`config.mk`:
```
export PLATFORM = asap7
export DESIGN_NAME = csr_args
export DESIGN_NICKNAME = d
export VERILOG_FILES = /design/src/rtl/csr_args_pkg.sv /design/src/rtl/csr_args_decode.sv /design/src/rtl/csr_args.sv
export SDC_FILE = /design/constraint.sdc
export NUM_CORES = 1
export LEC_CHECK = 0
export BUFFER_PORTS_ARGS = -buffer_cell BUFx2_ASAP7_75t_R
export CORE_MARGIN = 1
export CORE_UTILIZATION = 45
export CORNER = WC
export CTS_CLUSTER_SIZE = 28
export DETAILED_ROUTE_END_ITERATION = 8
export PLACE_DENSITY = 0.66
export SLEW_MARGIN = 25
export SYNTH_ARGS = -nofsm -noshare
export SYNTH_HDL_FRONTEND = slang
export SYNTH_SLANG_ARGS = --single-unit
```
`constraint.sdc`:
```
# times in ps, capacitances in fF
create_clock -name clock -period 667 [get_ports clock]
set_input_delay 133.4 -clock clock [delete_from_list [all_inputs] [get_ports clock]]
set_output_delay 133.4 -clock clock [all_outputs]
set_load 3 [all_outputs]
```
`src/rtl/csr_args_pkg.sv`:
```
// rtl/csr_args_pkg.sv - shared types and address map for the csr_args host register file
package csr_args_pkg;

    typedef enum logic {
        IDLE = 1'b0,
        READ = 1'b1
    } state_t;

    localparam int unsigned CTRL_ADDR   = 32'h00;
    localparam int unsigned CYCLES_ADDR = 32'h04;
    localparam int unsigned ARG_BASE    = 32'h08;

    localparam int CTRL_LAUNCH   = 0;
    localparam int CTRL_FINISH   = 1;
    localparam int CTRL_BUSY     = 2;
    localparam int CTRL_IRQ_EN   = 3;
    localparam int CTRL_IRQ_PEND = 4;

endpackage

```
`src/rtl/csr_args_decode.sv`:
```
// rtl/csr_args_decode.sv - host byte address to register select decode (combinational)
module csr_args_decode
    import csr_args_pkg::*;
#(
    parameter int ADDR_BITS = 8,
    parameter int NUM_ARGS  = 4
) (
    input  logic [ADDR_BITS-1:0] addr,
    output logic                 is_ctrl,
    output logic                 is_cycles,
    output logic [NUM_ARGS-1:0]  arg_sel,
    output logic                 valid
);

    localparam int WORD_BITS = ADDR_BITS - 2;

    logic                 aligned;
    logic [WORD_BITS-1:0] word;

    assign aligned   = (addr[1:0] == 2'b00);
    assign word      = addr[ADDR_BITS-1:2];
    assign is_ctrl   = aligned && (word == WORD_BITS'(CTRL_ADDR / 4));
    assign is_cycles = aligned && (word == WORD_BITS'(CYCLES_ADDR / 4));

    for (genvar k = 0; k < NUM_ARGS; k++) begin : g_arg
        assign arg_sel[k] = aligned && (word == WORD_BITS'(ARG_BASE / 4 + k));
    end

    assign valid = is_ctrl | is_cycles | (|arg_sel);

endmodule

```
`src/rtl/csr_args.sv`:
```
// rtl/csr_args.sv - host CSR file: control/status, run-cycle counter, argument registers; optional irq via CSR_ARGS_IRQ_EN
module csr_args
    import csr_args_pkg::*;
#(
    parameter int HOST_ADDR_BITS = 8,
    parameter int HOST_DATA_BITS = 32,
    parameter int NUM_ARGS       = 4
) (
    input  logic                               clock,
    input  logic                               reset,
    input  logic                               host_req_valid,
    input  logic                               host_req_opcode,
    input  logic [HOST_ADDR_BITS-1:0]          host_req_addr,
    input  logic [HOST_DATA_BITS-1:0]          host_req_value,
    output logic                               host_req_deq,
    output logic                               host_resp_valid,
    output logic [HOST_DATA_BITS-1:0]          host_resp_bits,
    output logic                               launch,
    input  logic                               finish,
    output logic [NUM_ARGS*HOST_DATA_BITS-1:0] args,
    output logic                               irq
);

    localparam int MAX_ARGS = 2 ** (HOST_ADDR_BITS - 2) - 2;

    if (NUM_ARGS < 1 || NUM_ARGS > MAX_ARGS) begin : g_bad_num_args
        $error("csr_args: NUM_ARGS outside 1..%0d", MAX_ARGS);
    end

    state_t                    state_q, state_d;
    logic                      launch_q, launch_d;
    logic                      finish_bit_q, finish_bit_d;
    logic [HOST_DATA_BITS-1:0] cycles_q, cycles_d;
    logic [HOST_DATA_BITS-1:0] args_q [NUM_ARGS];
    logic [HOST_DATA_BITS-1:0] args_d [NUM_ARGS];
    logic                      resp_valid_q, resp_valid_d;
    logic [HOST_DATA_BITS-1:0] resp_bits_q, resp_bits_d;
`ifdef CSR_ARGS_IRQ_EN
    logic                      irq_en_q, irq_en_d;
    logic                      irq_pend_q, irq_pend_d;
    logic                      irq_q, irq_d;
`endif

    logic                      is_ctrl, is_cycles, addr_valid;
    logic [NUM_ARGS-1:0]       arg_sel;
    logic                      accept, wr, rd, ctrl_wr, launch_req;
    logic [HOST_DATA_BITS-1:0] read_data;

    csr_args_decode #(
        .ADDR_BITS (HOST_ADDR_BITS),
        .NUM_ARGS  (NUM_ARGS)
    ) u_decode (
        .addr      (host_req_addr),
        .is_ctrl   (is_ctrl),
        .is_cycles (is_cycles),
        .arg_sel   (arg_sel),
        .valid     (addr_valid)
    );

    assign accept  = (state_q == IDLE) && host_req_valid;
    assign wr      = accept && host_req_opcode;
    assign rd      = accept && !host_req_opcode;
    assign ctrl_wr = wr && is_ctrl;
    // A finish pulse in the same cycle swallows the launch request.
    assign launch_req = ctrl_wr && host_req_value[CTRL_LAUNCH] && !launch_q && !finish;

    always_comb begin
        read_data = '0;
        if (addr_valid) begin
            if (is_ctrl) begin
                read_data[CTRL_LAUNCH] = launch_q;
                read_data[CTRL_FINISH] = finish_bit_q;
                read_data[CTRL_BUSY]   = launch_q;
`ifdef CSR_ARGS_IRQ_EN
                read_data[CTRL_IRQ_EN]   = irq_en_q;
                read_data[CTRL_IRQ_PEND] = irq_pend_q;
`else
                read_data[CTRL_IRQ_EN]   = 1'b0;
                read_data[CTRL_IRQ_PEND] = 1'b0;
`endif
            end else if (is_cycles) begin
                read_data = cycles_q;
            end
            for (int k = 0; k < NUM_ARGS; k++) begin
                if (arg_sel[k]) begin
                    read_data = read_data | args_q[k];
                end
            end
        end
    end

    always_comb begin
        state_d = state_q;
        case (state_q)
            IDLE:    if (rd) state_d = READ;
            READ:    state_d = IDLE;
            default: state_d = IDLE;
        endcase

        resp_valid_d = rd;
        resp_bits_d  = rd ? read_data : resp_bits_q;

        cycles_d = (launch_q && (cycles_q != '1)) ? cycles_q + HOST_DATA_BITS'(1) : cycles_q;
        launch_d     = launch_q;
        finish_bit_d = finish_bit_q;
        if (ctrl_wr && host_req_value[CTRL_FINISH]) begin
            finish_bit_d = 1'b0;
        end
        if (launch_req) begin
            launch_d     = 1'b1;
            finish_bit_d = 1'b0;
            cycles_d     = '0;
        end
        if (finish) begin
            launch_d     = 1'b0;
            finish_bit_d = 1'b1;
        end

        for (int k = 0; k < NUM_ARGS; k++) begin
            args_d[k] = (wr && arg_sel[k]) ? host_req_value : args_q[k];
        end

`ifdef CSR_ARGS_IRQ_EN
        irq_en_d   = ctrl_wr ? host_req_value[CTRL_IRQ_EN] : irq_en_q;
        irq_pend_d = irq_pend_q;
        if (ctrl_wr && host_req_value[CTRL_IRQ_PEND]) begin
            irq_pend_d = 1'b0;
        end
        if (finish) begin
            irq_pend_d = 1'b1;
        end
        irq_d = irq_pend_d & irq_en_d;
`endif
    end

    always_ff @(posedge clock) begin
        if (reset) begin
            state_q      <= IDLE;
            launch_q     <= 1'b0;
            finish_bit_q <= 1'b0;
            cycles_q     <= '0;
            args_q       <= '{default: '0};
            resp_valid_q <= 1'b0;
            resp_bits_q  <= '0;
`ifdef CSR_ARGS_IRQ_EN
            irq_en_q     <= 1'b0;
            irq_pend_q   <= 1'b0;
            irq_q        <= 1'b0;
`endif
        end else begin
            state_q      <= state_d;
            launch_q     <= launch_d;
            finish_bit_q <= finish_bit_d;
            cycles_q     <= cycles_d;
            args_q       <= args_d;
            resp_valid_q <= resp_valid_d;
            resp_bits_q  <= resp_bits_d;
`ifdef CSR_ARGS_IRQ_EN
            irq_en_q     <= irq_en_d;
            irq_pend_q   <= irq_pend_d;
            irq_q        <= irq_d;
`endif
        end
    end

    assign host_req_deq    = accept;
    assign host_resp_valid = resp_valid_q;
    assign host_resp_bits  = resp_bits_q;
    assign launch          = launch_q;
`ifdef CSR_ARGS_IRQ_EN
    assign irq = irq_q;
`else
    assign irq = 1'b0;
`endif

    for (genvar k = 0; k < NUM_ARGS; k++) begin : g_args_out
        assign args[k*HOST_DATA_BITS +: HOST_DATA_BITS] = args_q[k];
    end

endmodule

```
==> results of run 1 <==
[layer usage]
metal	share of wire	global-route usage	vias up
M1	-	-	3787
M2	0.40	0.230	5410
M3	0.48	0.203	609
M4	0.083	0.0282	148
M5	0.039	0.0273	0
M6	0	0	0
M7	0	0	-
[worst max-delay path, delay by kind of cell, from the launching register on]
kind / cells / cell delay (ps)
XOR/XNOR: 1 / 57
flip-flops: 1 / 115
AND/OR/NAND/NOR: 5 / 371
[state kept, by name (all words and copies together), names as in the netlist]
| name | cells |
|---|---|
| state_q | 1 |
| host_resp_bits | 32 |
| cycles_q | 32 |
| finish_bit_q | 1 |
| host_resp_valid | 1 |
| launch | 1 |
| args | 128 |
[placed cells by master (no fill, tap or decap), types with 2 or more instances in the layout]
cell,synthesis,routed
AND2x2,15,15
AND3x1,17,17
AO21x1,4,4
AO221x1,12,12
AOI211x1,21,21
AOI21x1,3,3
AOI221x1,5,5
BUFx10,0,18
BUFx2,207,222
BUFx24,0,2
BUFx3,0,7
BUFx5,0,2
BUFx6f,2,3
DFFHQNx1,196,196
INVx1,193,192
INVx3,0,2
INVx5,0,2
INVx6,0,3
NAND2x1,134,134
NOR2x1,9,9
OA211x2,154,154
OA21x2,43,43
OA222x2,28,28
OAI21x1,9,9
OAI22x1,4,4
OR2x2,8,8
OR3x1,15,15
OR4x1,21,21
OR4x2,3,3
OR5x1,7,7
XNOR2x2,6,6
XOR2x2,7,7
[logic make-up (layout without fill, tap and decap cells)]
family                    count (synthesis)  count (layout)  share of synthesized area
AOI/OAI and AO/OA                       287             287                      0.260
xor gates and xnor gates                 13              13                     0.0148
buffers and inverters                   402             457                      0.169
DFF                                     196             196                      0.405
other                                     1               1                   0.000310
and+or+nand+nor                         234             234                      0.151
[layout make-up]
class	instances	area share
multi-input cells	534	0.393
well taps	130	0.0248
flip-flops and latches	196	0.373
inverters	193	0.0554
repair buffers	232	0.113
clock inverters	9	0.00895
tie cells	1	0.000286
clock buffers	23	0.0313
[per-stage QoR]
| stage | setup WS, ps | total power [uW] |
|---|---|---|
| floorplan | 97.2 | 312 |
| global route | 94.2 | 555 |
| detailed placement | 51.3 | 323 |
| finish | 102 | 545 |
| CTS | 106 | 546 |
| global placement | 54.6 | 323 |
[power breakdown]
part	leakage (uW)	internal [uW]	switching, uW
Sequential	0.498	278	2.08
Combinational	1.58	13.4	17.7
Clock	0.116	125	107
[worst paths after layout]
| path | endpoint | cells after the start | startpoint | slack, ps |
|---|---|---|---|---|
| hold / removal | finish_bit_q | 2 | finish | 41 |
| setup / recovery | cycles_q[28] | 6 | cycles_q[4] | 102 |
| setup reg to reg | cycles_q[28] | 6 | cycles_q[4] | 102 |
| hold reg to reg | host_resp_bits[29] | 1 | host_resp_bits[29] | 85 |
==> results.sh, run 1 <==
export IMPL_outcome="finished, final reports clean"
export IMPL_period_share=0.846
export IMPL_drv_slew=0
export IMPL_ctsResizeCount=0
export IMPL_first_pass_iters=3
export IMPL_fillers=1593
export IMPL_grt_max_degree=62
export IMPL_rsz0062_at_grt="no"
export IMPL_vias_per_cell=7.55
export IMPL_synth_top_area_share=0.405
export IMPL_fmax_mhz=1770
export IMPL_cp_max_fo=7
export IMPL_crit_type="reg -> reg"
export IMPL_slew_headroom=0.341
export IMPL_grt_ovfl_total=0
export IMPL_numCtsBuffers=17
export IMPL_drive_above_1_share=0.451
export IMPL_portBuffers=207
export IMPL_ir_drop_uv=1670
export IMPL_yosysTopAreaCell="DFFHQNx1"
export IMPL_final_cells=1318
export IMPL_insertion_delay_ps=129
export IMPL_syn_nets=1178
export IMPL_area_sequential_um2=57.2
export IMPL_start_kind="flip-flop"
export IMPL_wl_m4_um=272
export IMPL_die_area_um2=389
export IMPL_initial_utilization=0.456
export IMPL_yosysWarnings=1
export IMPL_final_core_util=0.494
export IMPL_std_cell_rows=65
export IMPL_hold_violations=0
export IMPL_dr_first_iter_drc_count=239
export IMPL_arrival_ps=671
export IMPL_whs_ps=41.5
export IMPL_cp_cell_sequence="OR5x2 > OR3x1 > OR4x2 > OR5x1 > XOR2x2 > AND2x4"
export IMPL_postLayoutCellArea_um2=153
export IMPL_ys_types=35
export IMPL_skew_ps=9.56
export IMPL_core_area_um2=310
export IMPL_p_per_area_mw_per_mm2=3560
export IMPL_cp_end_kind="flip-flop"
export IMPL_htreeDepth=4
export IMPL_grt_pass1_vias=9142
export IMPL_totalWireLength_mm=3.26
export IMPL_multiInputGateArea_um2=60.1
export IMPL_synth_ff_type="DFFHQNx1"
export IMPL_worstPathRequired_ps=774
export IMPL_dp_cells=1286
export IMPL_via_count=9954
export IMPL_die_y_um=19.7
export IMPL_tightest_slew_ps=211
export IMPL_dieWidth_um=19.7
export IMPL_dr_wl_m3_mm=1.57
export IMPL_final_net_count=1220
export IMPL_grt_util_all_layers=0.100
export IMPL_drc=0
export IMPL_syn_inst=1133
export IMPL_cts_tree="done"
export IMPL_timing_final_crit_period_ps=565
export IMPL_path_clk_slew_ps=27
export IMPL_slowest_stage="DFFHQNx1"
export IMPL_ys_ff_latch=196
export IMPL_netlist_top_cells_area="DFFHQNx1 40%, OA211x2 13%, BUFx2 11%, NAND2x1 8.3%, INVx1 6.0%"
export IMPL_postRouteAntennaNets=0
export IMPL_syn_avg_cell_area_um2=0.125
export IMPL_io_pins=209
export IMPL_cpPeakStageDelay_ps=115
export IMPL_p_leak_uw=2.20
export IMPL_yosysMostFrequentCell="BUFx2"
export IMPL_cts_hold_buf=0
export IMPL_cts_sinks=196
export IMPL_setup_tns_final_ps=0
export IMPL_cts_setup_buffers=0
export IMPL_syn_to_final_growth_pct=8.46
export IMPL_antenna_cells=0
export IMPL_async_reset_ff_frac=0
export IMPL_m2_length_mm=1.29
export IMPL_grt_pass1_wl_mm=4.92
export IMPL_gp_congestion=0.556
export IMPL_hold_class="in -> reg"
export IMPL_syn_cell_area_um2=141
export IMPL_clock_root_buffer="BUFx4"
export IMPL_setup_viol=0
export IMPL_clk_path_buf_depth=2
export IMPL_synth_commonest_cells="207 x BUFx2, 196 x DFFHQNx1, 193 x INVx1, 154 x OA211x2, 134 x NAND2x1"
export IMPL_placed_cell_area_um2=147
export IMPL_hpwl_mm=2.28
export IMPL_wl_per_cell_um=2.47
export IMPL_cap_violations=0
export IMPL_ys_seq_area_frac=0.405
(Power assumes the default switching activity.)
==> inputs of run 2 (changes only) <==
clock period = 590 ps   (was 667 ps; I/O delays follow)
==> results.sh, run 2 (synthesized netlist as in run 1, its figures left out) <==
export IMPL_outcome="finished, final reports clean"
export IMPL_tightest_slew_ps=210
export IMPL_ff2ff_setup_slack_ps=37
export IMPL_io_pins=209
export IMPL_setup_tns_final_ps=0
export IMPL_cpPeakStageDelay_ps=102
export IMPL_die_area_um2=389
export IMPL_combPwrFrac=0.063
export IMPL_period_share=0.938
export IMPL_largest_reg_flops=128
export IMPL_fmax_mhz=1810
export IMPL_cap_violations=0
export IMPL_path_clk_slew_ps=28
export IMPL_vias_per_cell=7.57
export IMPL_grt_ovfl_total=0
export IMPL_r2r_start="cycles_q[6]"
export IMPL_r2r_cells=6
export IMPL_hold_end="finish_bit_q"
export IMPL_dr_wl_m3_mm=1.55
export IMPL_hold_class="in -> reg"
export IMPL_dr_first_iter_drc_count=281
export IMPL_setup_viol=0
export IMPL_area_sequential_um2=57.2
export IMPL_grt_pass1_wl_mm=4.89
export IMPL_grt_pass1_vias=9183
export IMPL_cp_max_fo=7
export IMPL_ctsResizeCount=0
export IMPL_clk_path_buf_depth=2
export IMPL_die_y_um=19.7
export IMPL_slowest_stage="DFFHQNx1"
export IMPL_crit_type="reg -> reg"
export IMPL_p_per_area_mw_per_mm2=3850
export IMPL_skew_ps=12.8
export IMPL_layout_commonest_cell="BUFx2"
export IMPL_pwr_share_seq=0.525
export IMPL_antenna_cells=0
export IMPL_fillers=1600
export IMPL_cp_end_kind="flip-flop"
export IMPL_arrival_ps=661
export IMPL_wl_m4_um=271
export IMPL_hold_start="finish"
export IMPL_core_area_um2=310
export IMPL_start_kind="flip-flop"
export IMPL_initial_utilization=0.456
export IMPL_postRouteAntennaNets=0
export IMPL_ir_drop_uv=1540
export IMPL_htreeDepth=4
export IMPL_grt_util_all_layers=0.0994
export IMPL_slew_headroom=0.343
export IMPL_drv_slew=0
export IMPL_m2_length_mm=1.28
export IMPL_timing_final_crit_period_ps=553
export IMPL_timing_rr_end="cycles_q[28]"
export IMPL_gp_congestion=0.563
export IMPL_cts_hold_buf=0
export IMPL_worst_slack_ps=36.8
export IMPL_numCtsBuffers=17
export IMPL_totalWireLength_mm=3.23
export IMPL_insertion_delay_ps=131
export IMPL_p_sw_uw=158
export IMPL_most_common_layout_cells="235 x BUFx2, 196 x DFFHQNx1, 192 x INVx1"
export IMPL_cp_cell_sequence="OR5x2 > OR3x1 > OR4x2 > OR5x1 > XOR2x2 > AND2x4"
export IMPL_drc=0
export IMPL_syn_to_final_growth_pct=11.0
export IMPL_hpwl_mm=2.35
export IMPL_holdPathStages=2
export IMPL_cts_tree="done"
export IMPL_final_net_count=1245
export IMPL_via_count=10200
export IMPL_wl_per_cell_um=2.41
export IMPL_portBuffers=207
export IMPL_cts_sinks=196
export IMPL_dieWidth_um=19.7
export IMPL_switching_share=0.262
export IMPL_p_leak_uw=2.25
export IMPL_rsz0062_at_grt="no"
export IMPL_internal_power_uw=443
export IMPL_multiInputGateArea_um2=60.1
export IMPL_pre_cts_ws_ps=16.3
export IMPL_grt_max_degree=70
export IMPL_drive_above_1_share=0.462
export IMPL_hold_violations=0
export IMPL_first_pass_iters=4
export IMPL_clock_root_buffer="BUFx4"
export IMPL_std_cell_rows=65
export IMPL_cts_setup_buffers=0
export IMPL_clockPowerShare=0.412
export IMPL_worstPathRequired_ps=698
[run 2: cell count changes in the layout (fill, tap and decap cells not counted), sizes merged]
cell / previous run / this run
BUF: 255 / 275
CKINVDC: 2 / 9
INV: 200 / 198
[run 2: how the worst max path moves through the flow]
stage / start / to / slack [ps] / cells after the start
after CTS: cycles_q[8] / cycles_q[28] / 40 / 6
after detailed placement: host_req_addr[1] / cycles_q[15] / 16 / 8
after global placement: host_req_addr[1] / cycles_q[15] / 21 / 8
after floorplan: launch / cycles_q[28] / 34 / 8
final: cycles_q[6] / cycles_q[28] / 37 / 6
after global routing: cycles_q[8] / cycles_q[28] / 28 / 6
[run 2: area by class of cell]
cell class | count | share of cell area
multi-input cells | 534 | 0.384
flip-flops and latches | 196 | 0.365
repair buffers | 257 | 0.127
inverters | 193 | 0.0542
well taps | 130 | 0.0242
clock inverters | 14 | 0.0234
clock buffers | 18 | 0.0222
tie cells | 1 | 0.000279
[run 2: layer usage]
metal / GRT usage / vias to the layer above / share of wire
M2: 0.232 / 5579 / 0.39
M4: 0.0277 / 160 / 0.084
M1: - / 3837 / -
M6: 0 / 0 / 0
M7: 0 / - / 0
M3: 0.196 / 587 / 0.48
M5: 0.0286 / 0 / 0.042
[run 2: worst max-delay path, delay by kind of cell, from the launching register on]
kind	cells	cell delay (ps)
AND/OR/NAND/NOR	5	372
flip-flops	1	102
XOR/XNOR	1	57
[run 2: through the flow]
| stage | utilization | std cells | area, um2 | total power [uW] | hold slack [ps] |
|---|---|---|---|---|---|
| 2_1_floorplan | - | 1133 | 141 | 352 | 82.5 |
| 3_3_place_gp | 0.482 | 1309 | 149 | 365 | 85.5 |
| 3_5_place_dp | 0.482 | 1309 | 149 | 365 | 85.3 |
| 4_1_cts | 0.505 | 1341 | 156 | 603 | 23.7 |
| 5_1_grt | 0.505 | 1343 | 157 | 615 | 20.4 |
| 6_report | 0.505 | 1343 | 157 | 603 | 27.2 |
[run 2: power groups by stage]
stage,Sequential [uW],Clock [uW],Combinational [uW]
2_1_floorplan,328,0,24.4
3_3_place_gp,328,0,37.1
3_5_place_dp,328,0,37.4
4_1_cts,317,249,37.5
5_1_grt,317,259,39.7
6_report,317,249,37.8
==> inputs of run 3 (changes only) <==
CORE_MARGIN = 2   (was 1)
PLACE_DENSITY = 0.75   (was 0.66)
==> results.sh, run 3 (synthesized netlist as in run 1, its figures left out) <==
export IMPL_wl_per_cell_um=2.57
export IMPL_cts_hold_buf=0
export IMPL_final_cells=1329
export IMPL_die_y_um=21.7
export IMPL_dr_first_iter_drc_count=246
export IMPL_io_pins=209
export IMPL_pre_cts_ws_ps=15.3
export IMPL_placed_cell_area_um2=148
export IMPL_cp_max_fo=7
export IMPL_start_kind="flip-flop"
export IMPL_insertion_delay_ps=129
export IMPL_most_common_layout_cells="230 x BUFx2, 196 x DFFHQNx1, 192 x INVx1"
export IMPL_hpwl_mm=2.53
export IMPL_std_cell_rows=65
export IMPL_clk_path_buf_depth=2
export IMPL_crit_family="simple AND/OR/NAND/NOR gates"
export IMPL_ir_drop_uv=2070
export IMPL_fillers=1544
export IMPL_crit_type="reg -> reg"
export IMPL_clock_root_buffer="BUFx4"
export IMPL_gp_congestion=0.563
export IMPL_worstPathRequired_ps=697
export IMPL_first_pass_iters=4
export IMPL_cap_violations=0
export IMPL_crit_start="cycles_q[6]"
export IMPL_p_leak_uw=2.22
export IMPL_syn_to_final_growth_pct=9.28
export IMPL_skew_ps=11.2
export IMPL_grt_pass1_vias=9111
export IMPL_grt_max_degree=68
export IMPL_dieWidth_um=21.7
export IMPL_htreeDepth=4
export IMPL_cpPeakStageDelay_ps=99
export IMPL_cp_cell_sequence="OR5x2 > OR3x1 > OR4x2 > OR5x1 > XOR2x2 > AND2x4"
export IMPL_hold_violations=0
export IMPL_dp_cells=1297
export IMPL_cp_num_buf_inv=0
export IMPL_postLayoutCellArea_um2=154
export IMPL_drc=0
export IMPL_path_clk_slew_ps=30
export IMPL_final_core_util=0.498
export IMPL_grt_util_all_layers=0.0855
export IMPL_core_area_um2=310
export IMPL_initial_utilization=0.456
export IMPL_slew_headroom=0.327
export IMPL_setup_viol=0
export IMPL_largest_reg_flops=128
export IMPL_grt_pass1_wl_mm=5.19
export IMPL_tightest_slew_ps=216
export IMPL_numCtsBuffers=17
export IMPL_cts_tree="done"
export IMPL_hold_start="finish"
export IMPL_timing_final_crit_period_ps=544
export IMPL_final_net_count=1231
export IMPL_period_share=0.922
export IMPL_multiInputGateArea_um2=60.1
export IMPL_totalWireLength_mm=3.42
export IMPL_postRouteAntennaNets=0
export IMPL_die_area_um2=471
export IMPL_rsz0062_at_grt="no"
export IMPL_p_per_area_mw_per_mm2=3970
export IMPL_outcome="finished, final reports clean"
export IMPL_drv_slew=0
export IMPL_ctsResizeCount=0
export IMPL_cts_sinks=196
export IMPL_r2r_start="cycles_q[6]"
export IMPL_setup_tns_final_ps=0
export IMPL_via_count=10200
export IMPL_cts_setup_buffers=0
export IMPL_antenna_cells=0
export IMPL_slowest_stage="DFFHQNx1"
export IMPL_cp_end_kind="flip-flop"
export IMPL_layout_commonest_cell="BUFx2"
export IMPL_hold_class="in -> reg"
export IMPL_grt_ovfl_total=0
export IMPL_area_sequential_um2=57.2
export IMPL_drive_above_1_share=0.456
export IMPL_arrival_ps=651
export IMPL_fmax_mhz=1840
export IMPL_vias_per_cell=7.67
export IMPL_worst_slack_ps=46.0
export IMPL_portBuffers=207
[run 3: path summary, 6_finish.rpt]
| check | endpoint | slack, ps | cells after the start |
|---|---|---|---|
| min | finish_bit_q | 22 | 2 |
| max | cycles_q[28] | 46 | 6 |
| max reg2reg | cycles_q[28] | 46 | 6 |
| min reg2reg | host_resp_bits[29] | 85 | 1 |
[run 3: cell type report]
class                      count  share of cell area
timing repair buffer         243               0.119
clock inverter                 9              0.0102
clock buffer                  23              0.0305
inverter                     193              0.0550
sequential                   196               0.370
tap                          130              0.0246
multi-input combinational    534               0.390
tie                            1            0.000284
[run 3: per-stage QoR]
stage / hold WS (ps) / total power, uW
floorplan: 82.5 / 352
global placement: 85.2 / 365
detailed placement: 85.3 / 365
CTS: 21.4 / 613
global route: 15.9 / 624
finish: 22.4 / 612
[run 3: metal layers]
layer,track usage,wire (um),vias to the layer above
M1,-,-,3809
M2,0.185,1270,5519
M3,0.171,1640,691
M4,0.0314,344,176
M5,0.0281,159,0
M6,0,0,0
M7,0,0,-
[run 3: power by group]
part	internal (uW)	switching [uW]
clock	139	120
combinational	15.2	20.1
sequential	314	2.40
[run 3: worst register-to-register path: stages (launching register included)]
cell,delay [ps]
DFFHQNx1,99
OR5x2,98
OR3x1,64
OR4x2,94
OR5x1,87
XOR2x2,57
AND2x4,27
